<file path="config.mk">
export PLATFORM = ihp-sg13g2
export DESIGN_NAME = lcd_frame_capture
export DESIGN_NICKNAME = d
export VERILOG_FILES = /design/src/rtl/lcd_frame_capture.sv
export SDC_FILE = /design/constraint.sdc
export NUM_CORES = 1
export LEC_CHECK = 0
export BUFFER_PORTS_ARGS = -buffer_cell sg13g2_buf_4
export CORE_UTILIZATION = 55
export DETAILED_ROUTE_END_ITERATION = 8
export GPL_ROUTABILITY_DRIVEN = 0
export PLACE_DENSITY = 0.8
export SLEW_MARGIN = 20
export SYNTH_ARGS = -nofsm -noshare
export SYNTH_HDL_FRONTEND = slang
export SYNTH_SLANG_ARGS = --single-unit
</file>
<file path="constraint.sdc">
create_clock -name clock -period 1.8 [get_ports clock]
set_input_delay 0.36 -clock clock [delete_from_list [all_inputs] [get_ports clock]]
set_output_delay 0.36 -clock clock [all_outputs]
set_load 0.01 [all_outputs]
</file>
<file path="src/rtl/lcd_frame_capture.sv">
// Packs the 2-bit LCD pixel stream into a 160x144 byte-addressed framebuffer via a 4-entry write FIFO.
// Optional frame counter enabled by defining LCD_CAPTURE_FRAME_CNT_EN.
module lcd_frame_capture (
  input  logic        clock,
  input  logic        reset,
  input  logic [1:0]  pixel_data,
  input  logic        pixel_clock,
  input  logic        hsync,
  input  logic        vsync,
  input  logic        clear_err,
  output logic        fb_wr,
  input  logic        fb_ready,
  output logic [12:0] fb_addr,
  output logic [7:0]  fb_data,
  output logic        frame_done,
  output logic        busy,
  output logic        line_err,
  output logic        overflow,
  output logic [15:0] frame_count
);

  typedef enum logic [1:0] {
    WAIT_VSYNC = 2'd0,
    ACTIVE     = 2'd1,
    FRAME_END  = 2'd2
  } state_t;

  state_t      state_q, state_d;
  logic        pclk_q, hsync_q, vsync_q;
  logic [7:0]  x_q, x_d;
  logic [7:0]  line_q, line_d;
  logic [5:0]  pack_q, pack_d;
  logic [12:0] addr_q [4];
  logic [12:0] addr_d [4];
  logic [7:0]  data_q [4];
  logic [7:0]  data_d [4];
  logic [2:0]  count_q, count_d;
  logic        fb_wr_q, fb_wr_d;
  logic        frame_done_q, frame_done_d;
  logic        busy_q, busy_d;
  logic        line_err_q, line_err_d;
  logic        overflow_q, overflow_d;

  logic        pclk_rise_s, hsync_rise_s, vsync_rise_s;
  logic        push_s, pop_s, line_err_set_s, overflow_set_s;
  logic [12:0] push_addr_s, line_base_s;
  logic [7:0]  push_data_s;
  logic [7:0]  x_tmp_s;
  logic [5:0]  pack_tmp_s;
  logic [2:0]  count_mid_s;

  assign pclk_rise_s  = pixel_clock & ~pclk_q;
  assign hsync_rise_s = hsync & ~hsync_q;
  assign vsync_rise_s = vsync & ~vsync_q;
  assign line_base_s  = {line_q, 5'b0} + {2'b0, line_q, 3'b0};

  // Capture FSM: pixel packing, line/frame sequencing and error detection.
  always_comb begin
    state_d        = state_q;
    x_d            = x_q;
    line_d         = line_q;
    pack_d         = pack_q;
    push_s         = 1'b0;
    push_addr_s    = 13'd0;
    push_data_s    = 8'd0;
    frame_done_d   = 1'b0;
    line_err_set_s = 1'b0;
    x_tmp_s        = x_q;
    pack_tmp_s     = pack_q;
    case (state_q)
      WAIT_VSYNC: begin
        if (vsync_rise_s) begin
          state_d = ACTIVE;
          x_d     = 8'd0;
          line_d  = 8'd0;
          pack_d  = 6'd0;
        end else begin
          state_d = WAIT_VSYNC;
        end
      end
      ACTIVE: begin
        if (vsync_rise_s) begin
          x_d            = 8'd0;
          line_d         = 8'd0;
          pack_d         = 6'd0;
          line_err_set_s = 1'b1;
        end else begin
          // The pixel is consumed before any hsync on the same cycle closes the line.
          if (pclk_rise_s) begin
            if (x_q < 8'd160) begin
              pack_tmp_s = {pack_q[3:0], pixel_data};
              x_tmp_s    = x_q + 8'd1;
              if (x_tmp_s[1:0] == 2'd0) begin
                push_s      = 1'b1;
                push_addr_s = line_base_s + {7'd0, x_q[7:2]};
                push_data_s = {pack_q, pixel_data};
              end else begin
                push_s = 1'b0;
              end
            end else begin
              line_err_set_s = 1'b1;
            end
          end else begin
            x_tmp_s = x_q;
          end
          if (hsync_rise_s) begin
            if (x_tmp_s < 8'd160) begin
              line_err_set_s = 1'b1;
              if (x_tmp_s[1:0] != 2'd0) begin
                push_s      = 1'b1;
                push_addr_s = line_base_s + {7'd0, x_tmp_s[7:2]};
                case (x_tmp_s[1:0])
                  2'd1:    push_data_s = {pack_tmp_s[1:0], 6'd0};
                  2'd2:    push_data_s = {pack_tmp_s[3:0], 4'd0};
                  2'd3:    push_data_s = {pack_tmp_s, 2'd0};
                  default: push_data_s = 8'd0;
                endcase
              end else begin
                push_s = push_s;
              end
            end else begin
              line_err_set_s = line_err_set_s;
            end
            x_d    = 8'd0;
            pack_d = 6'd0;
            if (line_q == 8'd143) begin
              state_d      = FRAME_END;
              frame_done_d = 1'b1;
              line_d       = 8'd0;
            end else begin
              line_d = line_q + 8'd1;
            end
          end else begin
            x_d    = x_tmp_s;
            pack_d = pack_tmp_s;
          end
        end
      end
      FRAME_END: state_d = WAIT_VSYNC;
      default:   state_d = WAIT_VSYNC;
    endcase
  end

  // Shift-register FIFO: entry 0 is the head, so the write port comes straight from flops.
  always_comb begin
    pop_s          = fb_wr_q & fb_ready;
    count_mid_s    = count_q - {2'd0, pop_s};
    overflow_set_s = 1'b0;
    for (int i = 0; i < 4; i++) begin
      addr_d[i] = addr_q[i];
      data_d[i] = data_q[i];
    end
    if (pop_s) begin
      for (int i = 0; i < 3; i++) begin
        addr_d[i] = addr_q[i+1];
        data_d[i] = data_q[i+1];
      end
    end else begin
      addr_d[0] = addr_q[0];
    end
    if (push_s) begin
      if (count_mid_s < 3'd4) begin
        addr_d[count_mid_s[1:0]] = push_addr_s;
        data_d[count_mid_s[1:0]] = push_data_s;
        count_d                  = count_mid_s + 3'd1;
      end else begin
        overflow_set_s = 1'b1;
        count_d        = count_mid_s;
      end
    end else begin
      count_d = count_mid_s;
    end
    fb_wr_d    = (count_d != 3'd0);
    busy_d     = (state_d != WAIT_VSYNC) || (count_d != 3'd0);
    line_err_d = line_err_set_s | (line_err_q & ~clear_err);
    overflow_d = overflow_set_s | (overflow_q & ~clear_err);
  end

  // State and datapath registers.
  always_ff @(posedge clock) begin
    if (reset) begin
      state_q      <= WAIT_VSYNC;
      pclk_q       <= 1'b0;
      hsync_q      <= 1'b0;
      vsync_q      <= 1'b0;
      x_q          <= 8'd0;
      line_q       <= 8'd0;
      pack_q       <= 6'd0;
      count_q      <= 3'd0;
      fb_wr_q      <= 1'b0;
      frame_done_q <= 1'b0;
      busy_q       <= 1'b0;
      line_err_q   <= 1'b0;
      overflow_q   <= 1'b0;
      for (int i = 0; i < 4; i++) begin
        addr_q[i] <= 13'd0;
        data_q[i] <= 8'd0;
      end
    end else begin
      state_q      <= state_d;
      pclk_q       <= pixel_clock;
      hsync_q      <= hsync;
      vsync_q      <= vsync;
      x_q          <= x_d;
      line_q       <= line_d;
      pack_q       <= pack_d;
      count_q      <= count_d;
      fb_wr_q      <= fb_wr_d;
      frame_done_q <= frame_done_d;
      busy_q       <= busy_d;
      line_err_q   <= line_err_d;
      overflow_q   <= overflow_d;
      for (int i = 0; i < 4; i++) begin
        addr_q[i] <= addr_d[i];
        data_q[i] <= data_d[i];
      end
    end
  end

`ifdef LCD_CAPTURE_FRAME_CNT_EN
  logic [15:0] frame_count_q, frame_count_d;

  // Counts in the same cycle frame_done is raised.
  always_comb begin
    if (frame_done_d) begin
      frame_count_d = frame_count_q + 16'd1;
    end else begin
      frame_count_d = frame_count_q;
    end
  end

  // Frame counter register.
  always_ff @(posedge clock) begin
    if (reset) begin
      frame_count_q <= 16'd0;
    end else begin
      frame_count_q <= frame_count_d;
    end
  end

  assign frame_count = frame_count_q;
`else
  assign frame_count = 16'd0;
`endif

  assign fb_wr      = fb_wr_q;
  assign fb_addr    = addr_q[0];
  assign fb_data    = data_q[0];
  assign frame_done = frame_done_q;
  assign busy       = busy_q;
  assign line_err   = line_err_q;
  assign overflow   = overflow_q;

endmodule
</file>
**Yosys cells after proc, flatten, opt, wreduce, memory -nomap -nowiden**

Memories as Yosys holds them, arrays and structs flattened.
Cells that the tools add are included.

- Bits of input ports: 9
- Register bits: 35
- Output and inout port bits: 42
- Word-level logic and storage cells: 151
- Memory bits (writable): 84
- Memories kept: 2

- Muxes and demuxes: 83
- Order comparisons: 5
- Bitwise logic cells: 23
- Add/subtract/negate cells: 7
- Equality and inequality tests: 7
- Reductions and logical operators: 11

Memories:

| memory | depth | width | read ports | clocked after memory_dff | write ports | RTL line | source |
|---|---|---|---|---|---|---|---|
| addr_q | 4 | 13 | 4 | 0 | 4 | 33 | `logic [12:0] addr_q [4];` |
| data_q | 4 | 8 | 4 | 0 | 4 | 35 | `logic [7:0] data_q [4];` |

Operator list:

| operator | number |
|---|---|
| 8-bit 2-to-1 mux | 23 |
| 13-bit 2-to-1 mux | 14 |
| 52-bit 2-to-1 mux | 2 |
| 32-bit 2-to-1 mux | 2 |
| 52-bit bitwise mux | 1 |
| 32-bit bitwise mux | 1 |
| 8-bit one-hot mux with 2 select lines | 2 |
| 6-bit 2-to-1 mux | 5 |
| 13-bit by 6-bit adder with 13-bit output | 2 |
| 13-bit demux with 2-bit select | 1 |
| 26-bit 2-to-1 mux | 1 |
| 24-bit 2-to-1 mux | 1 |
| 8-bit one-hot mux with 3 select lines | 1 |
| 1-bit 2-to-1 mux | 21 |
| 8-bit by 1-bit adder with 8-bit output, second input constant | 2 |
| 8-bit demux with 2-bit select | 1 |
| 8-bit < comparator, second input constant | 2 |
| 13-bit by 11-bit adder with 13-bit output | 1 |
| 6-bit one-hot mux with 2 select lines | 1 |
| 1-bit bitwise OR | 10 |
| 8-bit == test, second input constant | 1 |
| 1-bit bitwise AND | 6 |
| 2-bit 2-to-1 mux | 3 |
| 3-bit 2-to-1 mux | 2 |
| other kinds (20) | 30 |

**Longest topological paths before layout**

Gate-level depths: netlist of the first run.

- Depth in word-level cells: 16
- Depth in mapped cells: 14
- Depth with buffers taken out: 8

**Least setup slack after synthesis of the first run**

No wires, ideal clock.

- Path type: input -> register
- Start point: input pixel_clock
- End point: memory addr_q[2][9] (netlist: addr_q[0][35])
- Setup time: 0.117 ns
- Arrival time: 1.622 ns
- Required time: 1.683 ns
- Path buffers: 2
- Setup slack: 0.061 ns
- Cell stages on the path: 10
- Cell sequence: nor2b_1 -> buf_2 -> and4_1 -> buf_2 -> mux2_1 -> o21ai_1 -> a221oi_1 -> mux2_2 -> a21oi_1 -> and2_1

RTL lines:

| what | RTL line | source |
|---|---|---|
| start, declared | 7 | `input logic pixel_clock,` |
| end, declared | 33 |  |

==> results of run 1 <==
logic make-up after synthesis:
| group | after synthesis | synth area share, % |
|---|---|---|
| xor+xnor | 29 | 2.957 |
| other cells | 2 | 0.1020 |
| mux | 36 | 4.741 |
| compound gates | 260 | 18.26 |
| simple gates | 383 | 23.07 |
| flops | 119 | 40.95 |
| buf+inv | 168 | 9.928 |
power groups by stage:
stage,clock [uW],sequential (uW),combinational (uW)
floorplan,0,3700,395
global placement,0,3710,556
detailed placement,0,3710,567
CTS,3750,3690,572
global route,3890,3690,646
finish,3720,3690,582
state kept, by name, summed over array words and instances, names as in the netlist:
signal,cells
count_q,3
fb_wr,1
addr_q,52
line_q,8
hsync_q,1
frame_done,1
busy,1
line_err,1
pack_q,6
state_q,2
vsync_q,1
overflow,1
x_q,8
pclk_q,1
data_q,32
routing by layer:
metal / part of all wire, % / up-vias
Metal2: 51 / 3326
Metal3: 44 / 244
Metal4: 4.9 / 0
Metal5: 0 / -
Metal1: - / 3862
stage by stage:
step	cells	total power, uW
detailed placement	1187	4281
global placement	1187	4268
global route	1254	8222
floorplan	1130	4093
finish	1254	7991
CTS	1245	8004
cell usage after synthesis (all sizes together) (9+ instances only):
cell      n  area [sq um]
buf     141          1266
dfrbpq  119          5830
a21oi   114          1045
nor2     99         725.8
nand2    97         711.2
o21ai    87         789.3
and2     46         417.3
nor3     39         361.1
mux2     35         636.9
nand3    33         299.4
a221oi   29         420.9
inv      27         147.0
a22oi    20         217.0
xnor2    17         246.8
xor2     12         174.2
nand2b   11         110.7
nor2b    11         99.79
a21o     10         127.0
nand4    10         108.9
or2       9         81.65
what timing repair did:
item | CTS | global route
gates resized for setup | 0 | 6
hold endpoints to repair | 0 | 0
setup endpoints to repair | 0 | 64
setup buffers | 0 | 9
cell type report:
cell class | instances | share of cell area [%]
Clock buffer | 49 | 8.609
Timing Repair Buffer | 207 | 11.29
Tie cell | 135 | 5.607
Multi-Input combinational cell | 708 | 40.00
Sequential cell | 119 | 33.37
Inverter | 27 | 0.8411
Clock inverter | 9 | 0.2804
worst max-delay path by stage:
stage                     cells past startpoint                    from  slack (ns)                          to
final                                         8  line_q[5]$_SDFFE_PP0P_        0.09    addr_q[0][25]$_SDFF_PP0_
after global routing                         11     x_q[1]$_SDFFE_PP0P_       0.002    addr_q[0][33]$_SDFF_PP0_
after CTS                                    10     x_q[5]$_SDFFE_PP0P_        0.07  addr_q[0][43]$_SDFFE_PP0P_
after detailed placement                     12             pixel_clock       -0.07    addr_q[0][28]$_SDFF_PP0_
after global placement                       11             pixel_clock       -0.01    addr_q[0][35]$_SDFF_PP0_
after floorplan                              10             pixel_clock        0.06    addr_q[0][35]$_SDFF_PP0_
worst max-delay path: stages, from the launching register on:
cell and delay, ns:
dfrbpq_1 0.26, buf_1 0.19, a21o_1 0.11, nand3_1 0.11, a221oi_1 0.35, nand3_1 0.16
a221oi_1 0.20, nand2b_2 0.15, o21ai_1 0.07
==> implementation parameters, run 1 <==
Parameter                              Value

Pwr
  Sequential power share    46.1%
  Leakage Power    approximately 0.61 uW
  Power per Cell Area    roughly 460 nW/um^2
  Clock power share    46.6%
  Cell-internal power    approximately 6500 uW
  Sw Pwr    ~1500 uW
  IR drop worst, VDD    10.49 mV
  Proportion of power drawn by combinational gates    7.3%
  Switching power share of the total    between 10% and 20%

Clock network
  Level count of the clock H-tree    5
  Number of sinks on the clock net    119
  CTS tree    done
  Clock latency reported for the late side of the worst-skew pair    ~0.37 ns
  Worst-path clk slew    around 0.020 ns
  Deepest clock path buffer count    3
  Number of CTS-inserted buffers    49
  Total of hold buffers inserted after clock tree synthesis    0
  Clock tree root driver cell    buf_8

Worst setup path
  Slack of the worst reg-to-reg path    about 0.087 ns
  CP Data Required Time    2.04 ns
  CP Class    flip-flop to flip-flop
  Worst EP arrival    roughly 2.0 ns
  Maximum fanout encountered on the critical timing path    8
  Endpoint of the most critical register-to-register path    addr_q[0][25]$_SDFF_PP0_
  Endpoint class of the critical path    flip-flop
  Worst reg2reg path startpoint    line_q[5]$_SDFFE_PP0P_
  Worst reg-to-reg path cell count    8
  Critical path launch point type    flip-flop

Die
  Die area    38370 sq um
  Die height    195.9 um
  Number of placement rows    42
  Core outline area    between 20000 and 30000 sq um
  Well-tap cell count    0
  Effective utilization at floorplan    a little under three fifths
  Top Ports    51
  Die X    slightly below 200 um

STA
  Share of the clock period used by the worst path after layout    95.16%
  Final count of hold timing violations    0
  Clock Skew    0.01037 ns
  Maximum achievable frequency    just under 600 MHz
  Clock period minus final worst setup slack    1.713 ns
  Worst Setup Slack, final    approximately 0.087 ns
  Unrepaired setup endpoints after global routing    false
  Number of max-fanout violations in the final report    1
  Hold_ws    between 0.15 and 0.2 ns
  Max-slew violation count    0
  Setup Viol. Count Final    0
  Relative max-transition margin    between 80% and 90%
  Transition time at the pin with the least slew margin    between 0.3 and 0.4 ns
  Setup TNS    0 ns

Min path
  Type of the most critical hold path    primary input to flip-flop
  Source of the worst hold timing path    hsync
  Hold depth    2
  Hold Path End    hsync_q$_SDFF_PP0_

Drt
  Metal4 Routed Length    1406 um
  Total iterations of the first detailed-routing run    7
  Routed Metal2 length    14630 um
  Count of nets left with antenna violations after detail routing    0
  Overall via count from detail_route    ~7400
  Wirelength, routed    around 28000 um
  Length of routed Metal3 wiring    12460 um
  Initial DRC Count    487
  Count of unresolved DRC violations after routing    0
  Ratio of routed vias to standard cells    5.927
  Mean routed wirelength per cell    around 23 um

Global route
  Via count of the first global-routing pass    roughly 7300
  Initial antenna violation count    0
  Total global-route track usage    approximately 10%
  Metal3 routing resource usage after global routing    15.70%
  Wire length of the first global-routing pass    between 40000 and 50000 um
  GR peak layer    Metal2
  Pin count of the biggest net entering global routing    17
  Metal4 usage in global routing    less than 1%
  Total overflow reported by the global router    0
  GRT Metal2 Usage    between 20% and 30%

Yosys
  Register bit count reported by yosys    119
  Primary flip-flop cell chosen by synthesis mapping    dfrbpq_1
  Syn Inst Count    between 900 and 1000
  Number of warnings issued by yosys    1
  Post-synthesis cell type count    39
  Total standard cell area after synthesis    around 14000 sq um
  Post-Syn Area per Cell    between 10 and 15 sq um
  Share of synthesized area occupied by flip-flops and latches    40.95%

Final layout
  Area delta synth->final    22.72%
  Number of nets in the layout    around 1300
  Filler cells    about 1200
  Seq. cell area    5831 sq um
  Multi-input combinational cell area    6989 sq um
  Commonest non-fill, non-tap cell in the layout    buf_1
  Fraction of layout instances using a drive strength above 1    10.37%
  Layout Utilization    between 60% and 70%
  Finished layout cell area    about 17000 sq um
  Antenna diode instance count    0
  Commonest cells after routing, fill and taps aside    buf_1, tiehi, dfrbpq_1

Flow run
  Maxcap violations    0

Placement
  HPWL Detailed    21210 um
  Cell Area, Placed    15830 sq um
  IO Port Bufs    34
  Worst-case setup slack after placement    -0.06646 ns

Run status
  Failing checks    max-fanout violations
  Result of the run    finished, violations left
Power figures use the tool's default switching activity.
==> run 2: changes to the inputs <==
==> constraint.sdc (replaced) <==
create_clock -name clock -period 1.8 [get_ports clock]
set_input_delay 0.27 -clock clock [delete_from_list [all_inputs] [get_ports clock]]
set_output_delay 0.27 -clock clock [all_outputs]
set_load 0.01 [all_outputs]
==> run 2 against run 1 <==
  * The run still ends with max-fanout violations unresolved
  * Setup slack improved by 0.021 ns
  * First-iteration DRC count shrank 16%
  * Sequential power about the same
  * Sequential share of layout area about the same
  * Highest routed layer is now Metal5
==> implementation parameters, run 2 (same netlist as run 1, synthesis figures left out) <==
Parameter                              Value

STA
  Maximum achievable frequency    591.0 MHz
  Hold_ws    slightly below 0.07 ns
  Relative max-transition margin    88.05%
  Worst Setup Slack, final    approximately 0.11 ns
  Share of the clock period used by the worst path after layout    94.00%
  Transition time at the pin with the least slew margin    between 0.2 and 0.3 ns
  Final count of hold timing violations    0
  Setup Viol. Count Final    0
  Number of max-fanout violations in the final report    1
  Clock period minus final worst setup slack    roughly 1.7 ns
  Max-slew violation count    0
  Clock Skew    about 0.0070 ns

Drt
  Initial DRC Count    roughly 410
  Ratio of routed vias to standard cells    just under 6
  Total iterations of the first detailed-routing run    5
  Mean routed wirelength per cell    22.49 um
  Overall via count from detail_route    7383
  Count of nets left with antenna violations after detail routing    0
  Count of unresolved DRC violations after routing    0
  Wirelength, routed    28230 um

Final layout
  Commonest cells after routing, fill and taps aside    buf_1, tiehi, dfrbpq_1
  Area delta synth->final    22.82%
  Antenna diode instance count    0
  Fraction of layout instances using a drive strength above 1    between 10% and 20%
  Register with the highest flop count    addr_q
  Commonest non-fill, non-tap cell in the layout    buf_1
  Filler cells    around 1200
  Number of nets in the layout    about 1300
  Max reg flops    52
  Leading registers by flop count    addr_q x52, data_q x32
  Non-filler cells in the finished layout    between 1000 and 1500
  Finished layout cell area    17490 sq um

Global route
  Total overflow reported by the global router    0
  Total global-route track usage    about 9.9%
  Via count of the first global-routing pass    around 7300
  Pin count of the biggest net entering global routing    17
  Wire length of the first global-routing pass    approximately 46000 um
  Initial antenna violation count    0

Pwr
  Overall power of the completed layout    ~8000 uW
  Power per Cell Area    between 400 and 500 nW/um^2
  IR drop worst, VDD    8.353 mV
  Leakage Power    roughly 0.61 uW

Worst setup path
  Delay-heaviest family, CP    compound AO/OA/AOI/OAI gates
  Buffer and inverter count on the worst path    2
  Endpoint of the most critical register-to-register path    addr_q[0][25]$_SDFF_PP0_
  CP Data Required Time    just over 2 ns
  Delay of the slowest critical-path stage    about 0.21 ns
  Critical path launch point type    flip-flop
  List of cells traversed by the critical path    nand4_1, buf_1, nor3_1, o21ai_1, a22oi_1, buf_1, nand3_1, a221oi_1, nand2b_2, o21ai_1
  Cell with the largest stage delay on the worst path    dfrbpq_1
  Worst reg-to-reg path cell count    10
  Slack of the worst reg-to-reg path    around 0.11 ns
  Critical path capture point    addr_q[0][25]$_SDFF_PP0_
  CP startpoint    x_q[2]$_SDFFE_PP0P_
  Endpoint class of the critical path    flip-flop
  Maximum fanout encountered on the critical timing path    7
  CP Class    flip-flop to flip-flop
  Worst EP arrival    about 1.9 ns
  Worst reg2reg path startpoint    x_q[2]$_SDFFE_PP0P_
  Number of logic stages on the critical path including buffering    10

Die
  Die height    just under 200 um
  Top Ports    51
  Die X    about 200 um
  Die area    38370 sq um
  Effective utilization at floorplan    a little under three fifths
  Core outline area    about 25000 sq um
  Well-tap cell count    0
  Number of placement rows    42

Clock network
  Level count of the clock H-tree    5
  Clock tree root driver cell    buf_8
  Deepest clock path buffer count    3
  Total of hold buffers inserted after clock tree synthesis    0
  Clock latency reported for the late side of the worst-skew pair    between 0.3 and 0.4 ns
  Number of CTS-inserted buffers    49
  Worst-path clk slew    0.03 ns
  CTS tree    done
  Number of sinks on the clock net    between 100 and 150

Run status
  Result of the run    finished, violations left
  Failing checks    max-fanout violations

Placement
  Worst-case setup slack after placement    -0.06552 ns
  Placed insts    around 1200
  IO Port Bufs    34
  HPWL Detailed    between 20000 and 25000 um
  Cell Area, Placed    15710 sq um

Min path
  Type of the most critical hold path    primary input to flip-flop

Flow run
  Maxcap violations    0
[run 2: cell count changes in the layout (fill, tap and decap cells not counted), sizes merged]
cell  change
buf       +1
[run 2: routing by layer]
metal | vias up | global-route usage (%) | routed length [um]
Metal2 | 3287 | 25.82 | 14730
Metal4 | 7 | 0.2201 | 1378
Metal5 | - | 0 | 83
Metal1 | 3854 | - | -
Metal3 | 235 | 14.94 | 12030
[run 2: worst min path at each step]
stage	cells after the start	slack, ns	from	endpoint
5_1_grt	2	0.04	vsync	vsync_q$_SDFF_PP0_
3_5_place_dp	2	0.28	addr_q[0][48]$_SDFFE_PP0P_	addr_q[0][48]$_SDFFE_PP0P_
3_3_place_gp	2	0.28	addr_q[0][48]$_SDFFE_PP0P_	addr_q[0][48]$_SDFFE_PP0P_
2_1_floorplan	1	0.26	state_q[1]$_SDFF_PP0_	state_q[0]$_SDFF_PP0_
4_1_cts	2	0.05	vsync	vsync_q$_SDFF_PP0_
6_report	2	0.07	vsync	vsync_q$_SDFF_PP0_
[run 2: power breakdown]
part           internal, uW  switching, uW
registers              3660           28.0
logic                   213            361
clock network          2640           1070
total                  6510           1460
[run 2: metrics by stage]
stage	setup TNS, ns	utilization, %
floorplan	0	-
global placement	-0.07943	61.74
detailed placement	-0.4815	61.74
CTS	0	67.91
global route	-0.1625	68.71
finish	0	68.71
[run 2: layout make-up]
type                            count  area, sq um  area share (%)
Clock buffer                       49         1504           8.601
Clock inverter                      9        48.99          0.2801
Tie cell                          135        979.8           5.603
Multi-Input combinational cell    708         7022           40.15
Sequential cell                   119         5835           33.37
Timing Repair Buffer              208         1949           11.14
Inverter                           27        148.8          0.8508
[run 2: what timing repair did]
item                                    4_1_cts  5_1_grt
endpoints found under the setup margin        1       73
hold endpoints to repair                      0        0
cloned                                        0        0
gates resized for setup                       0       24
setup buffers                                 2       13
pin swaps                                     1       14
==> run 3: changes to the inputs <==
--- a/config.mk
+++ b/config.mk
@@ -7,8 +7,8 @@
 export LEC_CHECK = 0
 export BUFFER_PORTS_ARGS = -buffer_cell sg13g2_buf_4
-export CORE_UTILIZATION = 55
+export CORE_UTILIZATION = 56
 export DETAILED_ROUTE_END_ITERATION = 8
 export GPL_ROUTABILITY_DRIVEN = 0
-export PLACE_DENSITY = 0.8
+export PLACE_DENSITY = 0.81
 export SLEW_MARGIN = 20
 export SYNTH_ARGS = -nofsm -noshare
==> constraint.sdc (replaced) <==
create_clock -name clock -period 1.8 [get_ports clock]
set_input_delay 0.45 -clock clock [delete_from_list [all_inputs] [get_ports clock]]
set_output_delay 0.45 -clock clock [all_outputs]
set_load 0.01 [all_outputs]
==> run 3 against run 2 <==
  * The run still ends with max-fanout violations unresolved
  * Via count is 3.6% higher
  * Clock power is essentially flat
  * Global-route usage up 0.25 points
  * Register-to-register slack lost 0.04 ns
  * Routed wire length rose by 3.2%
  * Largest cell class unchanged
  * Core utilization is 3.3 points higher
  * Clock-buffer cell count did not move
  * Sequential share of layout area is 0.50 points lower
  * First-iteration DRC count grew 27%
  * Flip-flop and latch count unchanged
  * Design area grew 1.5%
  * Setup slack worse by 0.036 ns
==> implementation parameters, run 3 (same netlist as run 1, synthesis figures left out) <==
Parameter                              Value

Run status
  Result of the run    finished, violations left
  Failing checks    max-fanout violations

Pwr
  Power per Cell Area    around 450 nW/um^2
  IR drop worst, VDD    a little under 9 mV
  Sequential power share    between 40% and 50%
  Leakage Power    between 0.5 and 0.6 uW
  Cell-internal power    6550 uW
  Proportion of power drawn by combinational gates    7.7%
  Sw Pwr    approximately 1400 uW
  Switching power share of the total    18.11%
  Clock power share    46.1%

Clock network
  Number of CTS-inserted buffers    49
  Clock latency reported for the late side of the worst-skew pair    ~0.37 ns
  CTS tree    done
  Deepest clock path buffer count    3
  Level count of the clock H-tree    5
  Worst-path clk slew    about 0.030 ns
  Total of hold buffers inserted after clock tree synthesis    0
  Number of sinks on the clock net    119
  Clock tree root driver cell    buf_8

Placement
  IO Port Bufs    34
  Placed insts    approximately 1200
  Worst-case setup slack after placement    -0.1862 ns
  HPWL Detailed    between 20000 and 25000 um

STA
  Setup TNS    0 ns
  Transition time at the pin with the least slew margin    around 0.30 ns
  Clock Skew    around 0.0075 ns
  Share of the clock period used by the worst path after layout    about 96%
  Setup Viol. Count Final    0
  Relative max-transition margin    between 80% and 90%
  Worst Setup Slack, final    slightly above 0.07 ns
  Final count of hold timing violations    0
  Max-slew violation count    0
  Maximum achievable frequency    578.7 MHz
  Clock period minus final worst setup slack    between 1.5 and 2 ns
  Number of max-fanout violations in the final report    1

Die
  Core outline area    between 20000 and 25000 sq um
  Number of placement rows    between 40 and 50
  Effective utilization at floorplan    57.82%
  Well-tap cell count    0
  Top Ports    slightly above 50
  Die area    37810 sq um
  Die height    around 190 um
  Die X    194.5 um

Final layout
  Multi-input combinational cell area    between 7000 and 8000 sq um
  Commonest cells after routing, fill and taps aside    buf_1, tiehi, dfrbpq_1
  Fraction of layout instances using a drive strength above 1    between 10% and 20%
  Commonest non-fill, non-tap cell in the layout    buf_1
  Max reg flops    52
  Filler cells    about 1100
  Register with the highest flop count    addr_q
  Area delta synth->final    24.61%
  Non-filler cells in the finished layout    approximately 1300
  Number of nets in the layout    roughly 1300
  Leading registers by flop count    addr_q x52, data_q x32
  Seq. cell area    5831 sq um
  Antenna diode instance count    0

Worst setup path
  Endpoint class of the critical path    flip-flop
  Maximum fanout encountered on the critical timing path    8
  Critical path launch point type    flip-flop
  Worst EP arrival    1.95 ns
  CP Class    flip-flop to flip-flop
  CP Data Required Time    a little over 2 ns

Drt
  Wirelength, routed    ~29000 um
  Count of unresolved DRC violations after routing    0
  Ratio of routed vias to standard cells    between 6 and 7
  Initial DRC Count    520
  Mean routed wirelength per cell    22.91 um
  Total iterations of the first detailed-routing run    4
  Overall via count from detail_route    about 7600
  Count of nets left with antenna violations after detail routing    0

Global route
  Metal4 usage in global routing    less than 1%
  Initial antenna violation count    0
  Total global-route track usage    about a tenth
  Pin count of the biggest net entering global routing    17
  Metal3 routing resource usage after global routing    between 10% and 20%
  Via count of the first global-routing pass    roughly 7400
  Total overflow reported by the global router    0
  Wire length of the first global-routing pass    roughly 47000 um
  GRT Metal2 Usage    roughly 26%
  GR peak layer    Metal2

Min path
  Type of the most critical hold path    primary input to flip-flop

Flow run
  Maxcap violations    0
[run 3: cell types whose count changed in the layout (fill, tap and decap cells not counted), sizes merged]
cell,change
buf,+17
[run 3: power by group through the flow]
stage | Clock, uW | Combinational (uW) | Sequential [uW]
finish | 3690 | 620 | 3690
global route | 3860 | 669 | 3690
CTS | 3710 | 600 | 3690
detailed placement | 0 | 590 | 3720
global placement | 0 | 583 | 3710
floorplan | 0 | 395 | 3700
[run 3: worst max-delay path, stage by stage, from the launching register on]
cell      delay [ns]
dfrbpq_1        0.20
and4_1          0.24
and4_1          0.21
o21ai_1         0.08
a22oi_1         0.10
buf_4           0.15
buf_1           0.07
nand2b_2        0.09
or3_1           0.24
nor2_1          0.09
a221oi_1        0.12
[run 3: cell type report]
class                   count  area share [%]
multi-input cells         708           39.55
flip-flops and latches    119           32.87
repair buffers            225           12.47
clock buffers              49           8.478
tie cells                 135           5.523
inverters                  27          0.8386
clock inverters             9          0.2761
[run 3: worst paths after layout]
check                             startpoint                         end  slack (ns)  cells after the start
setup / recovery         x_q[3]$_SDFFE_PP0P_    addr_q[0][31]$_SDFF_PP0_        0.07                     10
hold / removal                         vsync          vsync_q$_SDFF_PP0_        0.25                      2
setup reg to reg         x_q[3]$_SDFFE_PP0P_    addr_q[0][31]$_SDFF_PP0_        0.07                     10
hold reg to reg   data_q[0][27]$_SDFFE_PP0P_  data_q[0][27]$_SDFFE_PP0P_        0.30                      2
[run 3: metrics by stage]
| step | util [%] | hold slack (ns) | cell area (sq um) | total power (uW) |
|---|---|---|---|---|
| final | 72.05 | 0.2468 | 17740 | 8000 |
| after global routing | 72.05 | 0.2239 | 17740 | 8223 |
| after CTS | 71.55 | 0.2379 | 17620 | 8002 |
| after detailed placement | 65.20 | 0.2846 | 16050 | 4306 |
| after global placement | 65.20 | 0.2783 | 16050 | 4297 |
| after floorplan | - | 0.2649 | 15210 | 4093 |
[run 3: per-layer routing]
| layer | up-vias | part of all wire, % | wire length, um |
|---|---|---|---|
| Metal1 | 3892 | - | - |
| Metal2 | 3470 | 52 | 15290 |
| Metal5 | - | 0.19 | 55 |
| Metal4 | 7 | 4.7 | 1356 |
| Metal3 | 279 | 43 | 12430 |
[run 3: timing repair]
item,in CTS,in global routing
pin swaps,0,12
setup buffers,0,10
endpoints found under the setup margin,7,79
gates resized for setup,1,10
